<file path="config.mk">
export PLATFORM = ihp-sg13g2
export DESIGN_NAME = boot_loader
export DESIGN_NICKNAME = d
export VERILOG_FILES = /design/src/rtl/boot_loader.sv
export SDC_FILE = /design/constraint.sdc
export NUM_CORES = 1
export LEC_CHECK = 0
export ABC_AREA = 1
export BUFFER_PORTS_ARGS = -buffer_cell sg13g2_buf_4
export CAP_MARGIN = 20
export CELL_PAD_IN_SITES_DETAIL_PLACEMENT = 0
export CELL_PAD_IN_SITES_GLOBAL_PLACEMENT = 1
export CORE_MARGIN = 35
export CORE_UTILIZATION = 35
export DETAILED_ROUTE_END_ITERATION = 10
export HOLD_SLACK_MARGIN = 0.12
export PLACE_DENSITY_LB_ADDON = 0.05
export SLEW_MARGIN = 20
export SYNTH_ARGS = -nofsm -noshare
export SYNTH_HDL_FRONTEND = slang
export SYNTH_SLANG_ARGS = --single-unit
</file>
<file path="constraint.sdc">
create_clock -name clk -period 3.1 [get_ports clk]
set_input_delay 0.93 -clock clk [delete_from_list [all_inputs] [get_ports clk]]
set_output_delay 0.93 -clock clk [all_outputs]
set_load 0.01 [all_outputs]
</file>
<file path="src/rtl/boot_loader.sv">
// Program loader and reset sequencer: streams instruction words into imem from address 0,
// holds the core in reset during the load and releases it a fixed number of cycles later.
module boot_loader #(
    parameter int DataWidth  = 32,
    parameter int Address    = 8,
    parameter int HoldCycles = 4
) (
    input  logic                 clk,
    input  logic                 rst,
    input  logic                 start,
    input  logic                 in_valid,
    input  logic [DataWidth-1:0] in_data,
    input  logic                 in_last,
    output logic                 in_ready,
    output logic                 imem_we,
    output logic [Address-1:0]   imem_addr,
    output logic [DataWidth-1:0] imem_wdata,
    output logic                 core_rst,
    output logic                 done,
    output logic                 error,
    output logic [Address:0]     word_count
);

    localparam int Depth = 1 << Address;
    localparam int HoldW = $clog2(HoldCycles + 1);

    typedef enum logic [2:0] {
        IDLE,
        LOAD,
        HOLD,
        RUN,
        ERROR
    } state_t;

    state_t                 state_reg, state_next;
    logic [HoldW-1:0]       hold_reg, hold_next;
    logic [Address:0]       count_reg, count_next;
    logic                   we_reg, we_next;
    logic [Address-1:0]     addr_reg, addr_next;
    logic [DataWidth-1:0]   wdata_reg, wdata_next;
    logic                   core_rst_reg, core_rst_next;
    logic                   done_reg, done_next;
    logic                   error_reg, error_next;
    logic                   beat;

    assign in_ready = (state_reg == LOAD);
    assign beat     = in_valid && in_ready;

    always_ff @(posedge clk or posedge rst) begin
        if (rst) begin
            state_reg    <= IDLE;
            hold_reg     <= '0;
            count_reg    <= '0;
            we_reg       <= 1'b0;
            addr_reg     <= '0;
            wdata_reg    <= '0;
            core_rst_reg <= 1'b1;
            done_reg     <= 1'b0;
            error_reg    <= 1'b0;
        end else begin
            state_reg    <= state_next;
            hold_reg     <= hold_next;
            count_reg    <= count_next;
            we_reg       <= we_next;
            addr_reg     <= addr_next;
            wdata_reg    <= wdata_next;
            core_rst_reg <= core_rst_next;
            done_reg     <= done_next;
            error_reg    <= error_next;
        end
    end

    always_comb begin
        state_next = state_reg;
        hold_next  = hold_reg;
        count_next = count_reg;
        we_next    = 1'b0;
        addr_next  = addr_reg;
        wdata_next = wdata_reg;

        case (state_reg)
            IDLE, RUN, ERROR: begin
                if (start) begin
                    state_next = LOAD;
                    count_next = '0;
                end
            end
            LOAD: begin
                if (beat) begin
                    we_next    = 1'b1;
                    addr_next  = count_reg[Address-1:0];
                    wdata_next = in_data;
                    count_next = count_reg + (Address+1)'(1);
                    if (in_last) begin
                        state_next = HOLD;
                        hold_next  = HoldW'(HoldCycles);
                    end else if (count_reg == (Address+1)'(Depth - 1)) begin
                        // Memory is now full and the program has not ended.
                        state_next = ERROR;
                    end
                end
            end
            HOLD: begin
                if (hold_reg == HoldW'(1)) begin
                    state_next = RUN;
                end else begin
                    hold_next = hold_reg - HoldW'(1);
                end
            end
            default: state_next = IDLE;
        endcase

        // Status outputs are registered copies of the upcoming state.
        core_rst_next = (state_next != RUN);
        done_next     = (state_next == RUN);
        error_next    = (state_next == ERROR);
    end

    assign imem_we    = we_reg;
    assign imem_addr  = addr_reg;
    assign imem_wdata = wdata_reg;
    assign core_rst   = core_rst_reg;
    assign done       = done_reg;
    assign error      = error_reg;
    assign word_count = count_reg;

endmodule
</file>
* Yosys cells after proc, flatten, opt, wreduce, memory -nomap -nowiden
Cells that the tools add are included.
** Storage, ports and cells
- Word-level logic and storage cells :: 47
- Input port bits :: 37
- Flip-flop bits (word level) :: 59
** Operators by class
- Equal/unequal tests :: 13
- Add/subtract/negate cells :: 2
- Reductions and logical operators :: 8
- Mux-type cells :: 15
** Operator list (number)
- $mux W3 :: 8
- $mux W9 :: 2
- $pmux W9 S2 :: 1
- $add A9 B1 Y9 const B :: 1
- $eq A3 B2 Y1 const B :: 3
- $eq A9 B8 Y1 const B :: 1
- $pmux W3 S3 :: 1
- $eq A3 B1 Y1 const B :: 2
- $eq A3 B3 Y1 const B :: 2
- $ne A2 B2 Y1 const B :: 3
- $pmux W3 S2 :: 1
- $reduce_and A4 Y1 :: 1
- $reduce_bool A2 Y1 :: 2
- $logic_not A3 Y1 :: 1
- $ne A3 B2 Y1 const B :: 1
- $reduce_and A3 Y1 :: 1
- $reduce_or A3 Y1 :: 1
- $sub A3 B1 Y3 const B :: 1
- $mux W1 :: 2
- $ne A2 B1 Y1 const B :: 1
- $reduce_and A2 Y1 :: 1
- $logic_and A1 B1 Y1 :: 1

* Longest topological paths before layout
Gate-level depths: netlist of the first run.
- Depth after elaboration :: 6
- Depth in mapped cells :: 10
- Mapped depth without buffers :: 9

* Worst setup path after synthesis of the first run
Ideal clock, no wire load.
- Path kind :: input to register
- Start :: input port in_valid
- End :: register wdata_reg[10], in the netlist imem_wdata[10]
- Setup slack :: 1.608 ns
- Buffers on the path :: 2
- Library setup time :: 0.122 ns
- Arrival time :: 1.370 ns
- Data required time :: 2.978 ns
- Stages on the path :: 5
- Path through :: inv_1 > nor2_2 > buf_8 > buf_8 > mux2_1
** Between the ends
- Cells in the longest elaborated chain, start to end :: 2
** Ends and longest elaborated chain
- start, declared :: line 11 : input logic in_valid,
- $logic_and A1 B1 Y1 :: line 47 : assign beat = in_valid && in_ready;
- $reduce_and A2 Y1 (no line)
- end signal, assigned :: line 66 : wdata_reg <= wdata_next;
- end, declared :: line 40 : logic [DataWidth-1:0] wdata_reg, wdata_next;
Every way passes these cells.
A chain may end at the register's enable or synchronous reset.

==> results.md, run 1 <==
- Post-CTS setup buffers: 0
- RSZ-0062 raised after global routing: no
- Pwr Total: 3.05 mW
- CTS Root Cell: buf_4
- Drt drc: 0
- Tap cells: 0
- Hold Fails Final Rpt: 0
- PD cells: 494 nW/um^2
- N_diodes: 0
- Dpl cells: 300
- Synth area leaders: dfrbpq_1, mux2_1, a21oi_1
- Worst-margin pin slew: just over 0.3 ns
- Syn Nets: between 200 and 250
- Hold Path Class: flop to flop
- First-pass GRT wire length: between 10000 and 15000 um
- Share of power burned in combinational logic: 28.7%
- Crit path cell chain: inv_4 > nand2_2 > nor2_2 > buf_4
- Most common cell in the netlist: dfrbpq_1
- Detailed Route Iter0 Violations: 52
- Largest net degree at the start of global routing: 17
- Clock-pin transition on the worst setup and hold timing paths: 0.03 ns
- Maximum capacitance violations: 0
- Post-DP HPWL: 8430 um
- Mapped cell area: 4490 sq um
- Switching Share: 23.0%
- Commonest cells post-synth: dfrbpq_1, mux2_1, inv_1, a21oi_1, nand2_1
- Hold Buf Count CTS: 0
- Max FFs per register: 32
- Synth unique cells: 23
- Worst r2r dst: imem_wdata[24]
- Failing checks: fanout limit
- Synthesized instance count: 201
- P&R area growth vs syn: 37.4%
- CTS tree: done
- Critical path peak fanout: 8
- Overflow after GRT: 0
- Hold depth: 2
- Worst path slowest cell: dfrbpq_1
- Level count of the clock H-tree: 4
- Post-synth top area share: a little over three fifths
- PortBufs: 90
- Resize count post-CTS: 0
- Synth warnings: 1
- Post-route ant nets: 0
- Metal4 Usage GRT: 0%
- Int Power: 2.35 mW
- Clock Skew: 0.00184 ns
- CP startpoint kind: flop
- Fmax: 0.522 GHz
- Core Area: 12400 sq um
- GRT Max-Usage Layer: Metal2
- Crit path buffers/inverters: 2
- Switching power: 0.700 mW
- Max-fanout violation count: 1
- GRT Metal3 Usage: 7.61%
- Footprint of the multi-input gates: approximately 1300 sq um
- Die height: 183 um
- Part of the power in registers: 51.3%
- CP Data Required Time: 2.17 ns
- Vias in the first global route: 1974
- Clk pwr share: about 20%
- #FFs+latches synth: 58
- Fin crit period: 1.92 ns
- Final Wtd Congestion: 0.534
- Routed vias: 1753
- Nets: 356
- Min-delay src: imem_addr[0]
- Metal2 Use GR: 9.08%
- Synth Area per Inst: 22.3 sq um
- Clock Tree Buf Depth: 2
- VDD IR max: 4.03 mV
- Number of buffers created by CTS: 17
- # fillers: 700
- Hold EP: imem_addr[0]
- Leakage: approximately 440 nW
- Register-to-register setup slack: around 1.6 ns
- Vias/cell: between 5 and 6
- WL final: between 10000 and 15000 um
- Sum Neg Setup Slack: 0 ns
- Die area: 33600 sq um
- Final setup vio count: 0
- Die W: 183 um
- DRT Pass-1 Iters: 4
- CP endpoint kind: output pin
- Drt wl/cell: 31.5 um
- Antenna violations before repair: 0
- GRT Total Usage: 4.14%
- Fraction of layout cells with a size suffix above 1: 36.8%
- CP Class: flop to output pin
- Family with the most delay on the worst path: flip-flops
- Reg2reg start: error
- Starting Density: 36.3%
- Largest area contributor in the netlist: dfrbpq_1
- Primary FF master, synth: dfrbpq_1
- Clock sinks: 58
- Worst Path Arrival: roughly 0.99 ns
- Worst-skew pair later-pin latency: 0.33 ns
- Max incr delay on CP: 0.23 ns
- Hold WS: 0.302 ns
- FP Rows: 29
- Top Ports: 91
- Final period util: 61.8%
- Sequential area share after synthesis: a little over three fifths
- Worst slew margin: 87.9%
- Fin cells: 323
- Path depth of the worst reg2reg path: 8
- Sequential cell area: 2840 sq um
- Status: finished with violations
- Pins Over Slew Limit: 0
[worst max path at each step]
stage	slack, ns	from	to	cells after the start
6_report	1.18	error	in_ready	4
5_1_grt	1.10	error	in_ready	4
4_1_cts	1.16	error	in_ready	4
3_5_place_dp	1.04	in_valid	imem_wdata[24]	6
3_3_place_gp	1.11	in_valid	imem_wdata[28]	6
2_1_floorplan	0.95	rst	core_rst	1
[per-stage QoR]
| stage | instance area (sq um) | util [%] | worst slack, ns |
|---|---|---|---|
| 2_1_floorplan | 4490 | - | 0.945 |
| 3_3_place_gp | 5740 | 46.4 | 1.11 |
| 3_5_place_dp | 5740 | 46.4 | 1.04 |
| 4_1_cts | 6170 | 49.9 | 1.16 |
| 5_1_grt | 6170 | 49.9 | 1.10 |
| 6_report | 6170 | 49.9 | 1.18 |
[cell usage in the layout (no fill, tap or decap), drive strengths merged]
master and n:
a21o 3, a21oi 16, a22oi 2, and3 1, buf 122, dfrbpq 58
inv 30, mux2 33, nand2 16, nand2b 4, nand3 6, nand4 3
nor2 13, nor2b 1, nor3 5, o21ai 8, xor2 2
[layout make-up]
class,count,area share [%]
repair buffers,105,23.0
flip-flops and latches,58,46.1
inverters,24,2.24
clock buffers,17,6.35
clock inverters,6,0.530
multi-input cells,113,21.8
[cells by family after synthesis]
kind of cell | Yosys count | share of synthesized area (%)
buf+inv | 30 | 6.71
xor+xnor | 2 | 0.647
compound gates | 29 | 6.18
mux | 33 | 13.3
simple gates | 49 | 9.82
flops | 58 | 63.3
[power groups by stage]
stage / clock network, mW / registers (mW) / logic (mW)
global route: 0.660 / 1.59 / 0.970
global placement: 0 / 1.58 / 0.897
finish: 0.609 / 1.56 / 0.875
CTS: 0.625 / 1.57 / 0.905
detailed placement: 0 / 1.58 / 0.899
floorplan: 0 / 1.60 / 0.419
[worst min-delay path: stages, from the launching register on]
cell      delay [ns]
dfrbpq_1        0.18
inv_1           0.03
a21oi_1         0.05
[routing by layer]
layer,wire length (um),up-vias
Metal1,-,963
Metal2,5040,775
Metal3,5080,13
Metal4,42,2
Metal5,0,-
(Power assumes the default switching activity.)
==> run 2, diff against run 1 <==
--- a/config.mk
+++ b/config.mk
@@ -5,7 +5,7 @@
 export SDC_FILE = /design/constraint.sdc
 export NUM_CORES = 1
 export LEC_CHECK = 0
-export ABC_AREA = 1
+export ABC_AREA = 0
 export BUFFER_PORTS_ARGS = -buffer_cell sg13g2_buf_4
 export CAP_MARGIN = 20
 export CELL_PAD_IN_SITES_DETAIL_PLACEMENT = 0
==> constraint.sdc (replaced) <==
create_clock -name clk -period 1.9 [get_ports clk]
set_input_delay 0.57 -clock clk [delete_from_list [all_inputs] [get_ports clk]]
set_output_delay 0.57 -clock clk [all_outputs]
set_load 0.01 [all_outputs]
==> run 2 against run 1 <==
The flow still finishes with violations (fanout limit). Hold slack improved by 0.0068 ns. Count of clock-buffer cells in the layout unchanged. Register-to-register slack lost 0.95 ns. Die area increased by 0.72%. Synthesized cell count unchanged. Global-route usage is 0.22 points higher. Combinational power grew 81%. Cell area increased by 2.7%. Worst setup slack worse by 0.80 ns. Final cell count up 0.62%. Largest cell class unchanged.
==> results.md, run 2 <==
- Routed vias: 1845 (+5.2%)
- Min-delay src: hold_reg[2]
- Post-DP HPWL: 8940 um (+6.1%)
- Worst-margin pin slew: 0.230 ns (-0.0727 ns)
- CP Class: flop to output pin
- Sum Neg Setup Slack: 0 ns (unchanged)
- Level count of the clock H-tree: 4 (unchanged)
- Final setup vio count: 0 (unchanged)
- Synth area leaders: dfrbpq_1, mux2_1, o21ai_1
- Register-to-register setup slack: 0.63 ns (-0.95 ns)
- Worst Path Arrival: 0.95 ns (-0.04 ns)
- Die W: 184 um (+0.36%)
- CTS tree: done
- Antenna violations before repair: 0 (unchanged)
- DRT Pass-1 Iters: 4 (unchanged)
- FP Rows: 29 (unchanged)
- P&R area growth vs syn: 39.5%
- Synth unique cells: 27 (+17%)
- CTS Root Cell: buf_4
- Final Wtd Congestion: 0.526 (-1.5%)
- Hold Path Class: flop to flop
- Metal2 Wirelength: 5750 um (+14%)
- Fmax: 0.658 GHz
- N_diodes: 0 (unchanged)
- Post-route ant nets: 0 (unchanged)
- Sequential area share after synthesis: 62.6% (-0.73 points)
- CP Data Required Time: 1.33 ns (-0.84 ns)
- Metal3 WL post-DR: 5070 um (-0.18%)
- CP startpoint kind: flop
- Clock sinks: 58 (unchanged)
- Resize count post-CTS: 0 (unchanged)
- Clock-pin transition on the worst setup and hold timing paths: 0.03 ns (about the same)
- Mapped cell area: 4540 sq um (+1.2%)
- RSZ-0062 raised after global routing: no
- Core Area: 12500 sq um (+0.85%)
- Synthesized instance count: 201 (unchanged)
- Fin crit period: 1.52 ns
- Nets: 358 (+0.56%)
- PortBufs: 90 (unchanged)
- Post-CTS setup buffers: 0 (unchanged)
- Reg2reg start: word_count[1]
- Drt drc: 0 (unchanged)
- Status: finished with violations
- Drt wl/cell: 33.5 um (+6.3%)
- Worst-skew pair later-pin latency: 0.33 ns (about the same)
- #FFs+latches synth: 58 (unchanged)
- Final Instance Area: 6330 sq um (+2.7%)
- Post-synth top area share: 62.6% (-0.73 points)
- Primary FF master, synth: dfrbpq_1
- Tap cells: 0 (unchanged)
- Hold Buf Count CTS: 0 (unchanged)
- Synth warnings: 1 (unchanged)
- Overflow after GRT: 0 (unchanged)
- Worst slew margin: 90.8% (+2.9 points)
- Critical path peak fanout: 4 (-4)
- Routed Metal4 length: 51 um (+21%)
- Number of buffers created by CTS: 17 (unchanged)
- Leakage: 436 nW (-0.40%)
- Leading cell types in the layout, fill and taps excluded: buf_4, dfrbpq_1, mux2_1
- Synth Area per Inst: 22.6 sq um (+1.2%)
- Die height: 184 um (+0.36%)
- Placed Area: 5910 sq um (+2.9%)
- Vias in the first global route: 2043 (+3.5%)
- Largest net degree at the start of global routing: 17 (unchanged)
- Starting Density: 36.4% (+0.12 points)
- Syn Nets: 238 (unchanged)
- Failing checks: fanout limit
- CP endpoint kind: output pin
- Worst r2r dst: done
- Largest area contributor in the netlist: dfrbpq_1
- Hold Fails Final Rpt: 0 (unchanged)
- Max FFs per register: 32 (unchanged)
- VDD IR max: 10.9 mV (+170%)
- Hold depth: 2 (unchanged)
- Maximum capacitance violations: 0 (unchanged)
- Most common library cell in the layout ignoring fill and taps: buf_4
- Most common cell in the netlist: dfrbpq_1
- Clock Skew: 0.00402 ns (+0.00219 ns)
- Final period util: 79.9%
- PD cells: 814 nW/um^2 (+65%)
- GRT Total Usage: 4.36% (+0.22 points)
- Path depth of the worst reg2reg path: 4 (-4)
- Pins Over Slew Limit: 0 (unchanged)
- Vias/cell: 5.68 (+4.6%)
- Detailed Route Iter0 Violations: 57 (+9.6%)
- Fraction of layout cells with a size suffix above 1: 36.0% (-0.84 points)
- WL final: 10900 um (+7.0%)
- Max-fanout violation count: 1 (unchanged)
- Die area: 33800 sq um (+0.72%)
- Clock Tree Buf Depth: 2 (unchanged)
- First-pass GRT wire length: 15700 um (+8.4%)
- Commonest cells post-synth: dfrbpq_1, mux2_1, inv_1, o21ai_1, nand3_1
- Top Ports: 91 (unchanged)
- Hold EP: hold_reg[2]
-- run 2: changes by cell type after synthesis, sizes merged, moves of 5 or more --
cell | before | now
a21oi | 16 | 5
or2 | 0 | 6
buf | 6 | 11
nand2 | 16 | 6
nor2 | 13 | 7
mux2 | 33 | 40
inv | 24 | 14
-- run 2: worst max-delay path, cell delays in order (launching register included) --
cell and delay (ns):
dfrbpq_1 0.22, nand2b_1 0.17, nor2_1 0.12, buf_4 0.12
-- run 2: logic make-up (layout without fill, tap and decap cells) --
| family | count (synthesis) | after routing | synth area share [%] |
|---|---|---|---|
| AO/OA/AOI/OAI | 30 | 30 | 7.11 |
| buffers and inverters | 25 | 149 | 4.47 |
| flip-flops | 58 | 58 | 62.6 |
| multiplexers | 40 | 40 | 16.0 |
| AND/OR/NAND/NOR | 48 | 48 | 9.83 |
-- run 2: through the flow --
stage	util (%)	power, mW	instances	worst slack (ns)	hold slack (ns)
2_1_floorplan	-	3.36	201	0.105	0.275
3_3_place_gp	47.4	4.23	302	0.280	0.293
3_5_place_dp	47.4	4.23	302	0.284	0.298
4_1_cts	50.8	5.25	325	0.367	0.308
5_1_grt	50.8	5.44	325	0.259	0.328
6_report	50.8	5.16	325	0.381	0.308
-- run 2: worst max path at each step --
stage                 start           to  slack (ns)  cells after the start
3_5_place_dp       in_valid  hold_reg[0]        0.28                      7
5_1_grt        state_reg[0]     in_ready        0.26                      3
2_1_floorplan           rst     core_rst        0.11                      1
3_3_place_gp       in_valid  hold_reg[0]        0.28                      7
6_report       state_reg[0]     in_ready        0.38                      3
4_1_cts        state_reg[0]     in_ready        0.37                      3
-- run 2: routing by layer --
layer,global-route usage (%),vias up,part of all wire [%]
Metal5,0,-,0
Metal4,0,0,0.47
Metal3,7.50,6,47
Metal2,10.2,833,53
Metal1,-,1006,-
-- run 2: cell type report --
cell class / count / area [sq um]
flip-flops and latches: 58 / 2840
repair buffers: 112 / 1490
inverters: 14 / 78.0
clock buffers: 17 / 392
fillers: 693 / 6140
multi-input cells: 118 / 1500
clock inverters: 6 / 32.7
-- run 2: power breakdown --
part | internal [mW] | switching, mW
clock network | 0.642 | 0.350
registers | 2.38 | 0.206
logic | 0.931 | 0.651
==> run 3, diff against run 2 <==
==> constraint.sdc (replaced) <==
create_clock -name clk -period 1.4 [get_ports clk]
set_input_delay 0.42 -clock clk [delete_from_list [all_inputs] [get_ports clk]]
set_output_delay 0.42 -clock clk [all_outputs]
set_load 0.01 [all_outputs]
==> run 3 against run 2 <==
The flow still finishes with violations (fanout limit). Die area is the same. Critical path depth is the same. Wire length shrank 0.99%. Largest power group unchanged. Critical endpoint unchanged. Flip-flop and latch count is the same. Clock skew shrank 0.0013 ns. Combinational power grew 41%. Final cell count grew 2.5%. Total power grew 37%. Via count grew 0.54%. Highest routed layer unchanged.
==> results.md, run 3 (synthesis gave the netlist of run 2 again) <==
- Status: finished with violations
- Failing checks: fanout limit
- CP endpoint kind: output pin
- Hold depth: 2 (unchanged)
- Leakage: 433 nW (-0.58%)
- Sum Neg Setup Slack: 0 ns (unchanged)
- Clock Tree Buf Depth: 2 (unchanged)
- DRT Pass-1 Iters: 4 (unchanged)
- Routed Metal4 length: 9 um (-82%)
- Fraction of layout cells with a size suffix above 1: 36.0% (+0.036 points)
- Hold Fails Final Rpt: 0 (unchanged)
- # fillers: 670 (-3.3%)
- Final setup vio count: 0 (unchanged)
- Reg2reg start: word_count[3]
- FP Rows: 29 (unchanged)
- Min-delay src: in_data[10]
- Drt wl/cell: 32.3 um (-3.4%)
- Worst r2r dst: done
- Fin crit period: about 1.3 ns
- VDD IR max: 9.37 mV (-14%)
- Register-to-register setup slack: 0.21 ns (-0.42 ns)
- Max-fanout violation count: 1 (unchanged)
- Most common library cell in the layout ignoring fill and taps: buf_4
- CTS Root Cell: buf_4
- Largest net degree at the start of global routing: 17 (unchanged)
- Routed vias: 1855 (+0.54%)
- Placed Area: 6020 sq um (+1.9%)
- Top Ports: 91 (unchanged)
- Pwr Total: 7.06 mW (+37%)
- PortBufs: 90 (unchanged)
- Path depth of the worst reg2reg path: 4 (unchanged)
- Worst-skew pair later-pin latency: 0.32 ns (about the same)
- PD cells: 1090 nW/um^2 (+34%)
- Level count of the clock H-tree: 4 (unchanged)
- Clock sinks: 58 (unchanged)
- Number of buffers created by CTS: 17 (unchanged)
- Nets: 366 (+2.2%)
- Final Wtd Congestion: 0.520 (-1.1%)
- Post-DP HPWL: 8810 um (-1.5%)
- N_diodes: 0 (unchanged)
- Vias in the first global route: 2048 (+0.24%)
- Critical path peak fanout: 6 (+2)
- Hold EP: imem_wdata[10]
- First-pass GRT wire length: 15500 um (-1.5%)
- Sequential cell area: 2840 sq um (about the same)
- CP Data Required Time: 0.98 ns (-0.35 ns)
- Leading cell types in the layout, fill and taps excluded: buf_4, dfrbpq_1, mux2_1
- Clock-pin transition on the worst setup and hold timing paths: 0.03 ns (about the same)
- Vias/cell: 5.57 (-1.9%)
- GRT Total Usage: 4.28% (-0.083 points)
- CTS tree: done
- Worst slew margin: 90.0% (-0.85 points)
- CP Class: flop to output pin
- Post-route ant nets: 0 (unchanged)
- Metal2 Wirelength: 5760 um (+0.16%)
- Drt drc: 0 (unchanged)
- Final Instance Area: 6450 sq um (+1.9%)
- Maximum capacitance violations: 0 (unchanged)
- Pins Over Slew Limit: 0 (unchanged)
- Hold Path Class: primary input to flop
- Core Area: 12500 sq um (unchanged)
- Footprint of the multi-input gates: 1500 sq um (unchanged)
- Metal3 WL post-DR: 5000 um (-1.5%)
- Fmax: 0.760 GHz
- Clock Skew: 0.00277 ns (-0.00125 ns)
- RSZ-0062 raised after global routing: no
- Die area: 33800 sq um (unchanged)
- P&R area growth vs syn: 42.1%
- Worst Path Arrival: 0.90 ns (-0.05 ns)
- Tap cells: 0 (unchanged)
- Final period util: 94.0%
- Max FFs per register: 32 (unchanged)
- Antenna violations before repair: 0 (unchanged)
- CP startpoint kind: flop
- Detailed Route Iter0 Violations: 62 (+8.8%)
- Worst-margin pin slew: 0.251 ns (+0.0213 ns)
- WL final: 10800 um (-0.99%)
- Starting Density: 36.4% (unchanged)
- Overflow after GRT: 0 (unchanged)
- Die height: 184 um (unchanged)
- Die W: 184 um (unchanged)
- Hold Buf Count CTS: 0 (unchanged)
-- run 3: critical path, stage by stage, from the launching register on --
cell and delay, ns:
dfrbpq_1 0.19, buf_1 0.16, nor2_1 0.11, buf_4 0.12
-- run 3: per-stage QoR --
step / setup slack, ns / hold WS [ns] / std cells / utilization [%]
global placement: 0.126 / 0.299 / 309 / 48.3
finish: 0.0840 / 0.287 / 333 / 51.8
detailed placement: 0.120 / 0.303 / 309 / 48.3
floorplan: 0.227 / 0.275 / 201 / -
global route: 0.00345 / 0.257 / 333 / 51.8
CTS: 0.0546 / 0.270 / 333 / 51.7
-- run 3: metal layers --
layer | up-vias | track usage, % | part of all wire (%)
Metal1 | 1023 | - | -
Metal2 | 830 | 10.0 | 54
Metal5 | - | 0 | 0
Metal4 | 0 | 0 | 0.084
Metal3 | 2 | 7.37 | 46
-- run 3: power breakdown --
| part | internal (mW) | switching, mW |
|---|---|---|
| registers | 3.23 | 0.276 |
| logic | 1.33 | 0.891 |
| clock network | 0.870 | 0.466 |
-- run 3: area by class of cell --
class | instances | area share, %
Timing Repair Buffer | 120 | 24.9
Sequential cell | 58 | 44.1
Clock inverter | 6 | 0.506
Multi-Input combinational cell | 118 | 23.2
Inverter | 14 | 1.24
Clock buffer | 17 | 6.07
-- run 3: how the worst max path moves through the flow --
stage | startpoint | endpoint | cells after the start
finish | state_reg[1] | in_ready | 3
global route | state_reg[1] | in_ready | 3
CTS | state_reg[0] | in_ready | 3
detailed placement | in_valid | imem_addr[0] | 7
global placement | in_valid | imem_wdata[6] | 7
floorplan | in_valid | imem_addr[0] | 5
-- run 3: what timing repair did --
item | CTS | global route
gates resized for setup | 0 | 1
setup endpoints to repair | 1 | 1
setup buffers | 1 | 0
pin swaps | 0 | 0
